--- src/rtl/pattern_pkg.sv ---
`default_nettype none
// ============================================================================
// Module      : pattern_pkg
// Description : Shared pattern-buffer geometry and loader state encoding.
// Revision    : 1.0 - initial release
// ============================================================================
package pattern_pkg;
    localparam int BUFFER_SIZE  = 22;
    localparam int BUFFER_WIDTH = 8;

    typedef enum logic [1:0] {
        IDLE  = 2'd0,
        WAIT  = 2'd1,
        SHIFT = 2'd2,
        DONE  = 2'd3
    } state_t;
endpackage
`default_nettype wire

--- src/rtl/pattern_loader_if.sv ---
`default_nettype none
// ============================================================================
// Module      : pattern_loader_if
// Description : Host stream, scan-chain and status bundle of the pattern loader.
// Revision    : 1.0 - initial release
// ============================================================================
interface pattern_loader_if #(
    parameter int BUFFER_SIZE  = pattern_pkg::BUFFER_SIZE,
    parameter int BUFFER_WIDTH = pattern_pkg::BUFFER_WIDTH
);
    logic                            start;
    logic                            abort;
    logic                            load_valid;
    logic [BUFFER_WIDTH-1:0]         load_data;
    logic                            load_ready;
    logic                            ssel;
    logic                            sin;
    logic                            sout;
    logic                            rd_valid;
    logic [BUFFER_WIDTH-1:0]         rd_data;
    logic [$clog2(BUFFER_SIZE)-1:0]  rd_index;
    logic                            pat_hold;
    logic                            busy;
    logic                            done;

    modport master (
        output start, abort, load_valid, load_data, sout,
        input  load_ready, ssel, sin, rd_valid, rd_data, rd_index, pat_hold, busy, done
    );

    modport slave (
        input  start, abort, load_valid, load_data, sout,
        output load_ready, ssel, sin, rd_valid, rd_data, rd_index, pat_hold, busy, done
    );
endinterface
`default_nettype wire

--- src/rtl/pattern_shift_unit.sv ---
`default_nettype none
// ============================================================================
// Module      : pattern_shift_unit
// Description : Byte serialiser (MSB first) and sout capture with bit counter.
// Revision    : 1.0 - initial release
// ============================================================================
module pattern_shift_unit #(
    parameter int BUFFER_WIDTH = pattern_pkg::BUFFER_WIDTH
) (
    input  wire logic                    clk,
    input  wire logic                    rst_n,
    input  wire logic                    i_load,
    input  wire logic [BUFFER_WIDTH-1:0] i_load_data,
    input  wire logic                    i_shift,
    input  wire logic                    i_clear,
    input  wire logic                    i_sout,
    output logic                         o_sin,
    output logic [BUFFER_WIDTH-1:0]      o_cap,
    output logic                         o_last
);
    localparam int BIT_W = (BUFFER_WIDTH > 1) ? $clog2(BUFFER_WIDTH) : 1;
    localparam logic [BIT_W-1:0] c_LAST_BIT = BIT_W'(BUFFER_WIDTH - 1);

    logic [BUFFER_WIDTH-1:0] r_piso;
    logic [BUFFER_WIDTH-1:0] r_cap;
    logic [BIT_W-1:0]        r_bit_cnt;
    logic                    w_last;

    assign w_last = (r_bit_cnt == c_LAST_BIT);

    // A load on the last bit overrides the shift so the next byte follows without a bubble.
    always_ff @(posedge clk or negedge rst_n) begin
        if (!rst_n) begin
            r_piso    <= '0;
            r_cap     <= '0;
            r_bit_cnt <= '0;
        end else if (i_clear) begin
            r_piso    <= '0;
            r_bit_cnt <= '0;
        end else begin
            if (i_shift) begin
                r_cap <= {r_cap[BUFFER_WIDTH-2:0], i_sout};
            end
            if (i_load) begin
                r_piso    <= i_load_data;
                r_bit_cnt <= '0;
            end else if (i_shift) begin
                r_piso    <= {r_piso[BUFFER_WIDTH-2:0], 1'b0};
                r_bit_cnt <= w_last ? '0 : r_bit_cnt + BIT_W'(1);
            end
        end
    end

    assign o_sin  = r_piso[BUFFER_WIDTH-1];
    assign o_cap  = r_cap;
    assign o_last = w_last;
endmodule
`default_nettype wire

--- src/rtl/pattern_loader.sv ---
`default_nettype none
// ============================================================================
// Module      : pattern_loader
// Description : Streams host bytes into the pattern-buffer scan chain while
//               returning the previous contents as readback bytes.
// Revision    : 1.0 - initial release
// ============================================================================
module pattern_loader #(
    parameter int BUFFER_SIZE  = pattern_pkg::BUFFER_SIZE,
    parameter int BUFFER_WIDTH = pattern_pkg::BUFFER_WIDTH
) (
    input  wire logic       clk,
    input  wire logic       rst_n,
    pattern_loader_if.slave bus
);
    import pattern_pkg::*;

    localparam int CNT_W = $clog2(BUFFER_SIZE + 1);
    localparam int IDX_W = $clog2(BUFFER_SIZE);
    localparam logic [CNT_W-1:0] c_LAST_BYTE = CNT_W'(BUFFER_SIZE - 1);
    localparam logic [CNT_W-1:0] c_CNT_MAX   = CNT_W'(BUFFER_SIZE);
    localparam logic [IDX_W-1:0] c_TOP_INDEX = IDX_W'(BUFFER_SIZE - 1);

    state_t                  r_state;
    state_t                  w_state_next;
    logic [CNT_W-1:0]        r_byte_cnt;
    logic                    r_ssel;
    logic                    r_rd_valid;
    logic [IDX_W-1:0]        r_rd_index;

    logic                    w_load_ready;
    logic                    w_busy;
    logic                    w_done;
    logic                    w_hs;
    logic                    w_last;
    logic                    w_final;
    logic                    w_byte_end;
    logic                    w_start_acc;
    logic                    w_sin;
    logic [BUFFER_WIDTH-1:0] w_cap;

    assign w_hs        = bus.load_valid & w_load_ready;
    assign w_final     = (r_byte_cnt == c_LAST_BYTE);
    assign w_byte_end  = (r_state == SHIFT) & w_last;
    assign w_start_acc = (r_state == IDLE) & bus.start & ~bus.abort;

    pattern_shift_unit #(
        .BUFFER_WIDTH (BUFFER_WIDTH)
    ) u_shift (
        .clk         (clk),
        .rst_n       (rst_n),
        .i_load      (w_hs),
        .i_load_data (bus.load_data),
        .i_shift     (r_state == SHIFT),
        .i_clear     (bus.abort),
        .i_sout      (bus.sout),
        .o_sin       (w_sin),
        .o_cap       (w_cap),
        .o_last      (w_last)
    );

    always_ff @(posedge clk or negedge rst_n) begin
        if (!rst_n) begin
            r_state <= IDLE;
        end else begin
            r_state <= w_state_next;
        end
    end

    always_comb begin
        w_state_next = r_state;
        if (bus.abort) begin
            w_state_next = IDLE;
        end else begin
            case (r_state)
                IDLE:    if (bus.start) w_state_next = WAIT;
                WAIT:    if (w_hs) w_state_next = SHIFT;
                SHIFT: begin
                    if (w_last) begin
                        if (w_final)   w_state_next = DONE;
                        else if (w_hs) w_state_next = SHIFT;
                        else           w_state_next = WAIT;
                    end
                end
                DONE:    w_state_next = IDLE;
                default: w_state_next = IDLE;
            endcase
        end
    end

    // Abort masks load_ready so a byte offered in the abort cycle is never consumed.
    always_comb begin
        w_load_ready = 1'b0;
        w_done       = 1'b0;
        w_busy       = (r_state != IDLE);
        case (r_state)
            WAIT:    w_load_ready = ~bus.abort;
            SHIFT:   w_load_ready = w_last & ~w_final & ~bus.abort;
            DONE:    w_done       = 1'b1;
            default: w_load_ready = 1'b0;
        endcase
    end

    always_ff @(posedge clk or negedge rst_n) begin
        if (!rst_n) begin
            r_ssel     <= 1'b0;
            r_rd_valid <= 1'b0;
            r_rd_index <= '0;
            r_byte_cnt <= '0;
        end else begin
            r_ssel     <= (w_state_next == SHIFT);
            r_rd_valid <= w_byte_end & ~bus.abort;
            if (w_byte_end) begin
                r_rd_index <= c_TOP_INDEX - IDX_W'(r_byte_cnt);
            end
            if (w_start_acc || bus.abort) begin
                r_byte_cnt <= '0;
            end else if (w_byte_end && (r_byte_cnt != c_CNT_MAX)) begin
                r_byte_cnt <= r_byte_cnt + CNT_W'(1);
            end
        end
    end

    assign bus.load_ready = w_load_ready;
    assign bus.ssel       = r_ssel;
    assign bus.sin        = w_sin;
    assign bus.rd_valid   = r_rd_valid;
    assign bus.rd_data    = w_cap;
    assign bus.rd_index   = r_rd_index;
    assign bus.busy       = w_busy;
    assign bus.pat_hold   = w_busy;
    assign bus.done       = w_done;
endmodule
`default_nettype wire

--- src/flat_wrapper.sv ---
// flat-port wrapper written by rule: the top's interface ports become plain ports
module pattern_loader_flat import pattern_pkg::*;
#(
    parameter int BUFFER_SIZE  = pattern_pkg::BUFFER_SIZE,
    parameter int BUFFER_WIDTH = pattern_pkg::BUFFER_WIDTH
)
  (clk, rst_n, bus_start, bus_abort, bus_load_valid, bus_load_data, bus_sout, bus_load_ready, bus_ssel, bus_sin, bus_rd_valid, bus_rd_data, bus_rd_index, bus_pat_hold, bus_busy, bus_done);
  pattern_loader_if #(.BUFFER_SIZE(BUFFER_SIZE), .BUFFER_WIDTH(BUFFER_WIDTH)) bus_i ();
  input  wire logic clk;
  input  wire logic rst_n;
  input wire logic [$bits(bus_i.start)-1:0] bus_start;
  input wire logic [$bits(bus_i.abort)-1:0] bus_abort;
  input wire logic [$bits(bus_i.load_valid)-1:0] bus_load_valid;
  input wire logic [$bits(bus_i.load_data)-1:0] bus_load_data;
  input wire logic [$bits(bus_i.sout)-1:0] bus_sout;
  output wire logic [$bits(bus_i.load_ready)-1:0] bus_load_ready;
  output wire logic [$bits(bus_i.ssel)-1:0] bus_ssel;
  output wire logic [$bits(bus_i.sin)-1:0] bus_sin;
  output wire logic [$bits(bus_i.rd_valid)-1:0] bus_rd_valid;
  output wire logic [$bits(bus_i.rd_data)-1:0] bus_rd_data;
  output wire logic [$bits(bus_i.rd_index)-1:0] bus_rd_index;
  output wire logic [$bits(bus_i.pat_hold)-1:0] bus_pat_hold;
  output wire logic [$bits(bus_i.busy)-1:0] bus_busy;
  output wire logic [$bits(bus_i.done)-1:0] bus_done;
  assign bus_i.start = bus_start;
  assign bus_i.abort = bus_abort;
  assign bus_i.load_valid = bus_load_valid;
  assign bus_i.load_data = bus_load_data;
  assign bus_i.sout = bus_sout;
  assign bus_load_ready = bus_i.load_ready;
  assign bus_ssel = bus_i.ssel;
  assign bus_sin = bus_i.sin;
  assign bus_rd_valid = bus_i.rd_valid;
  assign bus_rd_data = bus_i.rd_data;
  assign bus_rd_index = bus_i.rd_index;
  assign bus_pat_hold = bus_i.pat_hold;
  assign bus_busy = bus_i.busy;
  assign bus_done = bus_i.done;
  pattern_loader #(.BUFFER_SIZE(BUFFER_SIZE), .BUFFER_WIDTH(BUFFER_WIDTH)) u_core (.clk(clk), .rst_n(rst_n), .bus(bus_i));
endmodule
--- config.mk ---
export PLATFORM = asap7
export DESIGN_NAME = pattern_loader_flat
export DESIGN_NICKNAME = d
export VERILOG_FILES = /design/src/rtl/pattern_pkg.sv /design/src/rtl/pattern_loader_if.sv /design/src/rtl/pattern_shift_unit.sv /design/src/rtl/pattern_loader.sv /design/src/flat_wrapper.sv
export SDC_FILE = /design/constraint.sdc
export NUM_CORES = 1
export LEC_CHECK = 0
export BUFFER_PORTS_ARGS = -buffer_cell BUFx2_ASAP7_75t_R
export CORE_MARGIN = 1.5
export CORE_UTILIZATION = 36
export CORNER = TC
export CTS_CLUSTER_DIAMETER = 30
export DETAILED_ROUTE_END_ITERATION = 7
export GPL_TIMING_DRIVEN = 0
export SYNTH_ARGS = -nofsm -noshare
export SYNTH_HDL_FRONTEND = slang
export SYNTH_HIERARCHICAL = 1
export SYNTH_MINIMUM_KEEP_SIZE = 0
export SYNTH_SLANG_ARGS = --single-unit
--- constraint.sdc ---
# times in ps, capacitances in fF
create_clock -name clk -period 500 [get_ports clk]
set_input_delay 50 -clock clk [delete_from_list [all_inputs] [get_ports clk]]
set_output_delay 50 -clock clk [all_outputs]
set_load 0.5 [all_outputs]
======== After elaboration in Yosys (flattened, before gate mapping) ========
Cells that the tools add are included.
operators by class
  $add $sub $neg .......................... 3
  equality and inequality tests ........... 7
  multiplexer cells ....................... 18
  bitwise gates (word level) .............. 9
  reduce and logical (&&, ||, !) cells .... 7
operators by type and width
  kind                   number
  $mux W8                3
  $mux W2                6
  $mux W3                4
  $mux W5                2
  $pmux W2 S4            1
  $and A1 B1 Y1          7
  $eq A2 B2 Y1 const B   3
  $add A5 B1 Y5 const B  1
  $eq A5 B5 Y1 const B   1
  $ne A5 B5 Y1 const B   1
  $sub A5 B5 Y5 const A  1
  $reduce_bool A2 Y1     2
  $add A3 B1 Y3 const B  1
  $eq A3 B3 Y1 const B   1
  $reduce_bool A3 Y1     1
  $eq A2 B1 Y1 const B   1
  $logic_not A2 Y1       1
  $not A1 Y1             2
  $pmux W1 S2            1
  $reduce_and A2 Y1      1
  $logic_and A1 B1 Y1    1
  $logic_or A1 B1 Y1     1
  $mux W1                1
storage, ports and cells
  register bits after elaboration ......... 33
  input port bits ......................... 14
  output and inout port bits .............. 20
  logic and storage cells ................. 52

======== Logic depth before layout (Yosys ltp) ========
Gate-level depths: netlist (run 1).
  word-level depth ........................ 12
  gate-level depth with buffers ........... 10
  depth with buffers taken out ............ 9

======== Cells and area by module ========
Netlist (run 1), hierarchy kept.
by module, submodules not included
  module              instances  cells each  area each (µm²)  sequential area each (µm²)
  pattern_shift_unit  1          88          13.282           7.203
  pattern_loader      1          86          11.781           5.307

======== Worst setup path after synthesis (run 1) ========
OpenSTA, ideal clock, no wires.
  kind .................................... flip-flop to flip-flop
  start ................................... register u_core.u_shift.r_bit_cnt[0]
  end ..................................... register u_core.u_shift.r_piso[7]
  library setup time ...................... 8.4 ps
  arrival time ............................ 313.8 ps
  required time ........................... 491.6 ps
  path slack .............................. 177.8 ps
  cell stages (with the launch flop) ...... 11
  path buffers ............................ 1
  clock period less this slack ............ 322.2 ps
  path through ............................ DFFASRHQNx1 -> OR3x1 -> INVx1 -> INVx1 -> OR3x1 -> BUFx2 -> NOR2x1 -> OA21x2 -> NOR2x2 -> OA211x2 -> AO21x2
between the ends
  cells in the longest elaborated chain, start to end .. 7
  elaborated cells between the ends (all ways) .. 8
  classes of those cells .................. eq/ne: 1; mux: 3; bitwise: 3; reduce/logical: 1
ends and longest elaborated chain
  what                             RTL line                  text
  start: declaration               pattern_shift_unit.sv:26  logic [BIT_W-1:0] r_bit_cnt;
  start signal: assignment         pattern_shift_unit.sv:49  r_bit_cnt <= w_last ? '0 : r_bit_cnt + BIT_W'(1);
  $eq A3 B3 Y1 (*)                 pattern_shift_unit.sv:29  assign w_last = (r_bit_cnt == c_LAST_BIT);
  net u_core.w_last                pattern_loader.sv:35      logic w_last;
  $and A1 B1 Y1 (*) (2 in series)  pattern_loader.sv:98      SHIFT: w_load_ready = w_last & ~w_final & ~bus.abort;
  $pmux W1 S2 (*)                  pattern_loader.sv:96      case (r_state)
  $and A1 B1 Y1 (*)                pattern_loader.sv:42      assign w_hs = bus.load_valid & w_load_ready;
  net u_core.w_hs                  pattern_loader.sv:34      logic w_hs;
  $mux W8                          pattern_shift_unit.sv:44  if (i_load) begin
  $mux W8                          pattern_shift_unit.sv:37  end else if (i_clear) begin
  end signal: assignment           pattern_shift_unit.sv:45  r_piso <= i_load_data;
  end signal: assignment           pattern_shift_unit.sv:48  r_piso <= {r_piso[BUFFER_WIDTH-2:0], 1'b0};
  end: declaration                 pattern_shift_unit.sv:24  logic [BUFFER_WIDTH-1:0] r_piso;
The timed path passes the listed nets; every way through them passes the cells marked *.
A chain may end at the register's enable or synchronous reset.

======== Worst setup path after layout (run 1) ========
  start ................................... register u_core.u_shift.r_bit_cnt[0]
  end ..................................... output port bus_load_ready
between the ends
  cells in the longest elaborated chain, start to end .. 4
ends and longest elaborated chain
  what                         RTL line                  text
  $eq A3 B3 Y1                 pattern_shift_unit.sv:29
  net u_core.w_last            pattern_loader.sv:35
  $and A1 B1 Y1 (2 in series)  pattern_loader.sv:98
  $pmux W1 S2                  pattern_loader.sv:96
  end: declaration             flat_wrapper.sv:16        output wire logic [$bits(bus_i.load_ready)-1:0] bus_load_ready;
The timed path passes the listed nets, and every way through them passes these cells.

==> metrics, run 1 <==
clock-pin transition on the worst setup and hold timing paths=30 ps; final worst hold slack=around 15 ps; number of ports placed on the die boundary=34; highest achievable clock rate=approximately 2.8 GHz; final-report setup violation count=0; Cell Area, Synth=about 25 um2; minimum setup slack among reg-to-reg paths=153 ps; cell types occupying the most area after synthesis=DFFASRHQNx1_ASAP7_75t_R (50%), NAND2x1_ASAP7_75t_R (6.3%), OA21x2_ASAP7_75t_R (5.7%), INVx1_ASAP7_75t_R (4.4%), AO21x1_ASAP7_75t_R (3.8%); top cell type's share of synthesized area=between 40% and 50%; status=complete, no violations; worst IR drop on VDD=around 1300 uV; largest net degree at the start of global routing=34; number of vias per cell=around 5.6; Routed M3 length=just over 200 um; proportion of synthesized chip area in sequential cells=49.9%; Hold Path Depth=2; residual antenna-violating net count after detailed routing=0; worst r2r src=u_core/u_shift/r_bit_cnt[0]; remaining design rule violation count=0; crit start category=register; CTS tree=built; post-synthesis average cell area=0.144 um2; initial core utilization=between 30% and 40%; power per unit of standard cell area=5570 nW/um2; share of cells above drive strength 1=35.7%; # diodes=0; path type of the worst min-delay path=primary input to register; HPWL after detailed placement=338 um; Fill cells=388; # rows=30; end of the worst register-to-register path=u_core/u_shift/r_piso[7]; full die area=129 um2; wire length after detailed routing=around 460 um; Setup crit end kind=output port; area overhead of the layout relative to synthesis=24.3%; most frequently used flop master after synthesis=DFFASRHQNx1_ASAP7_75t_R; die outline width=about 11 um; count of vias placed by the detailed router=1,715; RSZ-0062 raised after global routing=false; clock root cell=BUFx2_ASAP7_75t_R; leak pwr=0.0229 uW; Rel. slew slack=54.6%; most used standard cell by instance count after synthesis=DFFASRHQNx1_ASAP7_75t_R; number of max-capacitance violations reported=0; number of buffer cells added on primary ports=33; Final period util=between 70% and 80%; Global Route Usage Sum=4.61%; Floorplan Core Area=67.4 um2; Die Height=between 10 and 15 um; worst setup path startpoint=u_core/u_shift/r_bit_cnt[0]; total of warnings raised by yosys=34; global placer's final weighted congestion=0.492; H-Tree Level Count=2; signal arrival time at the worst endpoint=310 ps; transition at the pin with the smallest max-transition slack=between 100 and 150 ps; total congestion overflow after global routing=0; number of global-route vias before repair=1,577; number of distinct library cell variants in the gate-level netlist after synthesis=28; Critical Path Sink=bus_load_ready; post-synthesis cell count=174; CP required=roughly 450 ps; DRC violation total after the first TritonRoute iteration=39; number of hold-repair buffers added at the cts stage=0; Critical Setup Path Class=register to output port; setup TNS after final layout=0 ps; NumNets Final=259; top post-synthesis cells by count=DFFASRHQNx1_ASAP7_75t_R (33), INVx1_ASAP7_75t_R (25), NAND2x1_ASAP7_75t_R (18), OA21x2_ASAP7_75t_R (14), AO21x1_ASAP7_75t_R (11); Register-to-Register Path Depth=10; number of gates resized after CTS=0; Post-CTS Repair Setup Buffers=0; Detail Route M4 WL=41 um; final count of pins violating max slew=0; clock latency at the later pin of the worst-skew pair=between 50 and 60 ps; number of detailed-routing iterations run before antenna repair=4; number of sinks handled by clock tree synthesis=33; wire length of the first global-routing pass=756 um; clock tree skew after final layout=about 4.2 ps; number of hold-slack violations in the final timing report=0; flop and latch count out of synthesis=33; DRT M2 WL=between 150 and 200 um; Avg WL per Cell=around 1.5 um; async set or reset register ratio after synthesis=100%; Synth area leader=DFFASRHQNx1_ASAP7_75t_R; TritonCTS buffer count=5; min cycle time layout=360 ps; highest metal layer with signal wires=M5; CTS max path bufs=2; maximum fanout along the worst path=8
## where the power goes
group	switching (uW)	leakage, uW	total (uW)	internal (uW)
Sequential	4.60	0.00503	74.1	69.5
Clock	24.8	0.000648	43.4	18.6
Combinational	25.4	0.0172	56.0	30.6
## kinds of logic (layout without fill, tap and decap cells)
| group | count (synthesis) | count (layout) | share of synthesized area [%] |
|---|---|---|---|
| xor gates and xnor gates | 3 | 3 | 1.98 |
| DFF | 33 | 33 | 49.9 |
| and+or+nand+nor | 55 | 55 | 20.1 |
| AOI/OAI and AO/OA | 47 | 47 | 19.7 |
| other | 2 | 33 | 0.349 |
| buffers and inverters | 34 | 73 | 7.91 |
## metrics by stage
| stage | area, um2 | std cells | utilization, % | setup WS (ps) | total power [uW] |
|---|---|---|---|---|---|
| floorplan | 26.4 | 205 | - | 178 | 114 |
| global placement | 30.6 | 298 | 45.4 | 156 | 133 |
| detailed placement | 30.6 | 298 | 45.4 | 155 | 133 |
| CTS | 31.1 | 304 | 46.2 | 136 | 175 |
| global route | 31.1 | 304 | 46.2 | 127 | 181 |
| finish | 31.1 | 304 | 46.2 | 140 | 174 |
## layer usage
layer | track usage, % | up-vias
M1 | - | 675
M2 | 10.2 | 948
M3 | 8.33 | 68
M4 | 2.46 | 24
M5 | 1.78 | 0
M6 | 0 | 0
M7 | 0 | -
## critical path: stages (launching register included)
cell,delay [ps]
DFFASRHQNx1_ASAP7_75t_R,78
OR3x1_ASAP7_75t_R,36
INVx1_ASAP7_75t_R,12
INVx1_ASAP7_75t_R,13
OR3x1_ASAP7_75t_R,30
BUFx2_ASAP7_75t_R,31
NOR2x1_ASAP7_75t_R,19
OA21x2_ASAP7_75t_R,23
BUFx2_ASAP7_75t_R,17
## sequential cells by signal, summed over array words and instances (netlist names)
name                      flops
u_core/u_shift/r_bit_cnt      3
u_core/u_shift/r_piso         8
u_core/bus.ssel               1
u_core/bus.rd_valid           1
u_core/r_state                2
u_core/u_shift/o_cap          8
u_core/r_byte_cnt             5
u_core/bus.rd_index           5
## worst min-delay path by stage
stage / start / endpoint / slack, ps
detailed placement: u_core/bus.rd_index[2] / u_core/bus.rd_index[2] / 70
global placement: u_core/bus.rd_index[2] / u_core/bus.rd_index[2] / 70
finish: bus_load_data[6] / u_core/u_shift/r_piso[6] / 15
floorplan: rst_n / u_core/bus.rd_index[0] / 29
global route: bus_load_data[6] / u_core/u_shift/r_piso[6] / 12
CTS: bus_load_data[5] / u_core/u_shift/r_piso[5] / 13
## area by class of cell
class	count	area (um2)	area share, %
repair buffers	33	2.41	7.72
tie cells	33	1.44	4.63
flip-flops and latches	33	12.5	40.2
plain buffers	8	0.831	2.67
well taps	60	1.75	5.62
inverters	26	1.15	3.70
multi-input cells	105	10.5	33.7
clock buffers	6	0.569	1.83
## placed cells by master (no fill, tap or decap), drive strengths merged, types with 5 or more instances in the layout
cell type and count:
AND2 9, OAI21 7, OR3 6, NOR2 6, INV 26, AO32 6, NAND2 18, OA21 14
BUF 47, OR2 5, DFFASRHQN 33, TIEHI 33, AND3 8, AO21 12, OA211 5
Power figures use the tool's default switching activity.
==> inputs of run 2 (changes only) <==
clock period = 310 ps   (was 500 ps; I/O delays follow)
==> run 2 against run 1 <==
  * Sequential share of layout area down 1.8 points
  * Largest power group unchanged
  * Clock power up 61%
  * Combinational power up 67%
  * Worst hold slack worse by 13 ps
  * Sequential power up 61%
  * Largest cell class unchanged
  * First-iteration DRC count up 44%
  * Cell count up 5.9%
  * Worst setup slack worse by 130 ps
  * Critical path depth up 1
==> metrics, run 2 (synthesis gave the netlist of run 1 again) <==
Register-to-Register Path Depth=9; minimum setup slack among reg-to-reg paths=11 ps; Detail Route M4 WL=38 um; internal power component=194 uW; area overhead of the layout relative to synthesis=30.2%; maximum fanout along the worst path=8; M3 capacity usage during global routing=8.58%; initial core utilization=37.2%; number of buffer cells added on primary ports=33; total congestion overflow after global routing=0; power per unit of standard cell area=8660 nW/um2; Fill cells=~370; worst r2r src=u_core/r_byte_cnt[2]; # rows=30; CP required=344 ps; RSZ-0062 raised after global routing=false; wire length of the first global-routing pass=between 700 and 800 um; worst setup path startpoint=u_core/r_byte_cnt[2]; commonest non-fill, non-tap cells in the layout=BUFx2_ASAP7_75t_R (50), DFFASRHQNx1_ASAP7_75t_R (33), TIEHIx1_ASAP7_75t_R (33); path type of the worst min-delay path=primary input to asynchronous set/reset pin; Worst Setup Slack post-DPL=-27.6 ps; die outline width=11.3 um; wire length after detailed routing=463 um; number of ports placed on the die boundary=34; number of detailed-routing iterations run before antenna repair=2; post-route insts no fill=322; remaining design rule violation count=0; full die area=129 um2; total power=283 uW; final worst hold slack=2.59 ps; Floorplan Core Area=between 60 and 70 um2; DRC violation total after the first TritonRoute iteration=56; delay of the slowest cell on the worst path=59 ps; Global Route Usage Sum=4.74%; Routed M3 length=216 um; share of cells above drive strength 1=40.8%; Rel. slew slack=55.4%; clock-pin transition on the worst setup and hold timing paths=31 ps; Die Height=about 11 um; number of max-capacitance violations reported=0; GRT busiest layer=M2; setup TNS after final layout=0 ps; number of global-route vias before repair=1,684; status=complete, no violations; combinational fraction of design power=33.0%; switching share of power=31.4%; final count of pins violating max slew=0; post-route setup slack=11.3 ps; switching power summed over all nets=approximately 89 uW; CTS max path bufs=2; signal arrival time at the worst endpoint=around 330 ps; highest achievable clock rate=3.35 GHz; placed cells=298; Setup crit end kind=register; # diodes=0; Clock power frac=24.8%; GR Util M4=2.30%; min cycle time layout=around 300 ps; HPWL after detailed placement=340 um; Final period util=96.4%; chain of cells forming the critical path=BUFx3, NOR2x1, AND4x2, NOR2x2, OA21x2, NOR2x2, BUFx3, OA21x2, OA21x2; clock root cell=BUFx2_ASAP7_75t_R; global placer's final weighted congestion=between 0.5 and 0.6; number of hold-slack violations in the final timing report=0; number of sinks handled by clock tree synthesis=33; crit start category=register; residual antenna-violating net count after detailed routing=0; H-Tree Level Count=2; Avg WL per Cell=1.44 um; NumNets Final=276; worst IR drop on VDD=2180 uV; Seq pwr share=between 40% and 50%; number of vias per cell=5.55; end of the worst register-to-register path=u_core/u_shift/r_bit_cnt[0]; grt M2 use=about a tenth; leak pwr=0.0252 uW; DRT M2 WL=183 um; final-report setup violation count=0; count of vias placed by the detailed router=1,788; CTS tree=built; cell repeated most along the worst path=OA21x2_ASAP7_75t_R; transition at the pin with the smallest max-transition slack=roughly 140 ps; clock tree skew after final layout=4.88 ps; Critical Setup Path Class=register to register; clock latency at the later pin of the worst-skew pair=roughly 51 ps; largest net degree at the start of global routing=34; TritonCTS buffer count=5; most common cell after layout, fill and taps aside=BUFx2_ASAP7_75t_R; cell type of the slowest stage on the worst timing path=DFFASRHQNx1_ASAP7_75t_R
[run 2: changes by cell type in the layout (fill, tap and decap cells not counted)]
cell                before  now
AND4x1_ASAP7_75t_R       1    0
AND4x2_ASAP7_75t_R       0    1
BUFx10_ASAP7_75t_R       1    0
BUFx2_ASAP7_75t_R       41   50
BUFx3_ASAP7_75t_R        2   11
BUFx8_ASAP7_75t_R        0    1
NOR2x1_ASAP7_75t_R       5    4
NOR2x2_ASAP7_75t_R       1    2
[run 2: worst max path at each step]
stage	depth (start not counted)	endpoint	slack, ps
2_1_floorplan	10	u_core/u_shift/r_piso[7]	-9
3_3_place_gp	10	u_core/u_shift/r_piso[7]	-27
3_5_place_dp	10	u_core/u_shift/r_piso[7]	-28
4_1_cts	8	bus_load_ready	-1
5_1_grt	7	bus_load_ready	0.7
6_report	9	u_core/u_shift/r_bit_cnt[0]	11
[run 2: timing repair]
action,in CTS,in global routing
pin swaps,3,3
hold buffers,10,0
gates resized for setup,3,1
endpoints found under the setup margin,10,3
endpoints found under the hold margin,9,0
setup buffers,5,3
[run 2: layer usage]
metal / vias up / share of wire, %
M1: 711 / -
M2: 990 / 40
M3: 62 / 47
M4: 25 / 8.2
M5: 0 / 5.4
M6: 0 / 0
M7: - / 0
[run 2: final cells by class]
type | count | area, um2 | area share, %
flip-flops and latches | 33 | 12.5 | 38.3
multi-input cells | 105 | 10.6 | 32.4
repair buffers | 51 | 3.85 | 11.8
well taps | 60 | 1.75 | 5.36
tie cells | 33 | 1.44 | 4.42
inverters | 26 | 1.15 | 3.53
plain buffers | 7 | 0.758 | 2.32
clock buffers | 7 | 0.612 | 1.88
[run 2: power groups by stage]
stage / logic [uW] / clock network (uW) / registers (uW)
final: 93.4 / 70.0 / 119
after global routing: 100 / 74.5 / 120
after CTS: 95.2 / 71.7 / 120
after detailed placement: 91.8 / 0 / 123
after global placement: 91.4 / 0 / 123
after floorplan: 61.5 / 0 / 122
[run 2: metrics by stage]
stage | util (%) | cell area, um2
after floorplan | - | 26.4
after global placement | 45.4 | 30.6
after detailed placement | 45.4 | 30.6
after CTS | 48.2 | 32.5
after global routing | 48.4 | 32.6
final | 48.4 | 32.6
[run 2: critical path, delay by kind of cell, from the launching register on]
family | cells | cell delay (ps)
flops | 1 | 59
compound gates | 3 | 77
simple gates | 4 | 89
buf+inv | 2 | 55
==> inputs of run 3 (changes only) <==
CORE_MARGIN = 3   (was 1.5)
==> run 3 against run 2 <==
  * Clock skew up 0.40 ps
  * Worst setup slack worse by 2.1 ps
  * Die area up 60%
  * Cell count unchanged
  * Critical path depth down 2
  * Largest cell class unchanged
  * Largest power group unchanged
==> metrics, run 3 (synthesis gave the netlist of run 1 again) <==
# diodes=0; Global Route Usage Sum=3.05%; number of buffer cells added on primary ports=33; die outline width=14.3 um; Final period util=97.0%; path type of the worst min-delay path=primary input to register; Floorplan Core Area=67.4 um2; Fill cells=406; status=complete, no violations; RSZ-0062 raised after global routing=true; NumNets Final=around 280; number of ports placed on the die boundary=34; number of detailed-routing iterations run before antenna repair=2; min cycle time layout=301 ps; HPWL after detailed placement=390 um; multi-input gate area in the final layout=10.5 um2; most common cell after layout, fill and taps aside=BUFx2_ASAP7_75t_R; CTS max path bufs=2; Register-to-Register Path Depth=7; total congestion overflow after global routing=0; initial core utilization=37.2%; # rows=30; Avg WL per Cell=1.56 um; share of cells above drive strength 1=40.5%; number of vias per cell=5.39; signal arrival time at the worst endpoint=270 ps; commonest non-fill, non-tap cells in the layout=BUFx2_ASAP7_75t_R (51), DFFASRHQNx1_ASAP7_75t_R (33), TIEHIx1_ASAP7_75t_R (33); transition at the pin with the smallest max-transition slack=149 ps; switching power summed over all nets=a little over 90 uW; number of sinks handled by clock tree synthesis=33; Setup crit end kind=output port; Critical Setup Path Class=register to output port; worst hold endpoint=u_core/u_shift/o_cap[0]; global placer's final weighted congestion=roughly 0.5; maximum fanout along the worst path=3; CTS tree=built; Worst Setup Slack post-DPL=-28.8 ps; leak pwr=roughly 0.025 uW; Sequential Area=~13 um2; count of vias placed by the detailed router=approximately 1,700; H-Tree Level Count=2; remaining design rule violation count=0; clock tree skew after final layout=~5.3 ps; Hold Path Depth=3; number of global-route vias before repair=1,677; minimum setup slack among reg-to-reg paths=14 ps; wire length after detailed routing=502 um; internal power component=approximately 210 uW; number of hold-slack violations in the final timing report=0; hold wc startpoint=bus_sout; Seq pwr share=39.4%; combinational fraction of design power=31.2%; clock-pin transition on the worst setup and hold timing paths=~33 ps; largest net degree at the start of global routing=34; final-report setup violation count=0; wire length of the first global-routing pass=807 um; DRC violation total after the first TritonRoute iteration=37; end of the worst register-to-register path=u_core/u_shift/r_piso[4]; clock latency at the later pin of the worst-skew pair=approximately 50 ps; Die Height=14.3 um; post-route setup slack=9.23 ps; worst IR drop on VDD=roughly 2300 uV; clock root cell=BUFx2_ASAP7_75t_R; residual antenna-violating net count after detailed routing=0; placed cell areas=30.6 um2; area of all placed cells without fillers=32.7 um2; Clock power frac=29.4%; number of max-capacitance violations reported=0; CP required=279 ps; final count of pins violating max slew=0; switching share of power=a little under a third; Rel. slew slack=53.4%; highest achievable clock rate=3.32 GHz; full die area=206 um2; worst r2r src=u_core/r_byte_cnt[0]; power per unit of standard cell area=9250 nW/um2; final worst hold slack=7.81 ps; crit start category=register; area overhead of the layout relative to synthesis=30.7%; TritonCTS buffer count=5
[run 3: changes by cell type in the layout (fill, tap and decap cells not counted)]
cell,delta
BUFx8_ASAP7_75t_R,-1
AND4x1_ASAP7_75t_R,+1
AND4x2_ASAP7_75t_R,-1
BUFx3_ASAP7_75t_R,-2
BUFx10_ASAP7_75t_R,+2
BUFx2_ASAP7_75t_R,+1
[run 3: worst max-delay path by stage]
stage                                      from                       end  slack (ps)  cells after the start
finish              u_core/u_shift/r_bit_cnt[0]            bus_load_ready           9                      7
CTS                 u_core/u_shift/r_bit_cnt[0]            bus_load_ready          -4                      8
global route        u_core/u_shift/r_bit_cnt[0]            bus_load_ready          -5                      7
global placement    u_core/u_shift/r_bit_cnt[0]  u_core/u_shift/r_piso[7]         -30                     10
floorplan           u_core/u_shift/r_bit_cnt[0]  u_core/u_shift/r_piso[7]          -9                     10
detailed placement  u_core/u_shift/r_bit_cnt[0]  u_core/u_shift/r_piso[7]         -29                     10
[run 3: area by class of cell]
class / count / share of cell area (%)
Clock buffer: 8 / 2.58
Multi-Input combinational cell: 105 / 32.2
Timing Repair Buffer: 50 / 11.4
Tie cell: 33 / 4.41
Sequential cell: 33 / 38.2
Inverter: 26 / 3.52
Buffer: 7 / 2.32
Tap cell: 60 / 5.34
[run 3: routing by layer]
metal  GRT usage (%)  vias to the layer above  routed length (um)
M2              6.69                      939                 211
M5              2.20                        0                  47
M1                 -                      710                   -
M3              4.86                       64                 202
M4              1.43                       23                  41
M7                 0                        -                   0
M6                 0                        0                   0
[run 3: power by group through the flow]
stage | Sequential [uW] | Clock [uW] | Combinational [uW]
final | 119 | 89.0 | 94.6
after global routing | 120 | 94.1 | 102
after CTS | 119 | 90.7 | 97.3
after detailed placement | 123 | 0 | 93.6
after global placement | 123 | 0 | 93.0
after floorplan | 122 | 0 | 61.5
[run 3: per-stage QoR]
stage / total power (uW) / setup TNS (ps) / instances / utilization (%)
after floorplan: 183 / -8.89 / 205 / -
after CTS: 307 / -3.75 / 322 / 48.7
after global routing: 317 / -4.66 / 322 / 48.6
after global placement: 216 / -115 / 298 / 45.4
final: 303 / 0 / 322 / 48.6
after detailed placement: 216 / -109 / 298 / 45.4
[run 3: what timing repair did]
action,CTS,global route
setup buffers,6,0
cloned,0,0
hold buffers,10,1
endpoints found under the hold margin,9,7
setup endpoints to repair,10,7
resized for setup,3,0
pin swaps,3,3
[run 3: critical path: stages, from the launching register on]
cell	delay (ps)
DFFASRHQNx1_ASAP7_75t_R	68
OR3x1_ASAP7_75t_R	33
INVx1_ASAP7_75t_R	12
INVx1_ASAP7_75t_R	13
OR3x1_ASAP7_75t_R	39
NOR2x2_ASAP7_75t_R	14
OA21x2_ASAP7_75t_R	22
BUFx3_ASAP7_75t_R	16
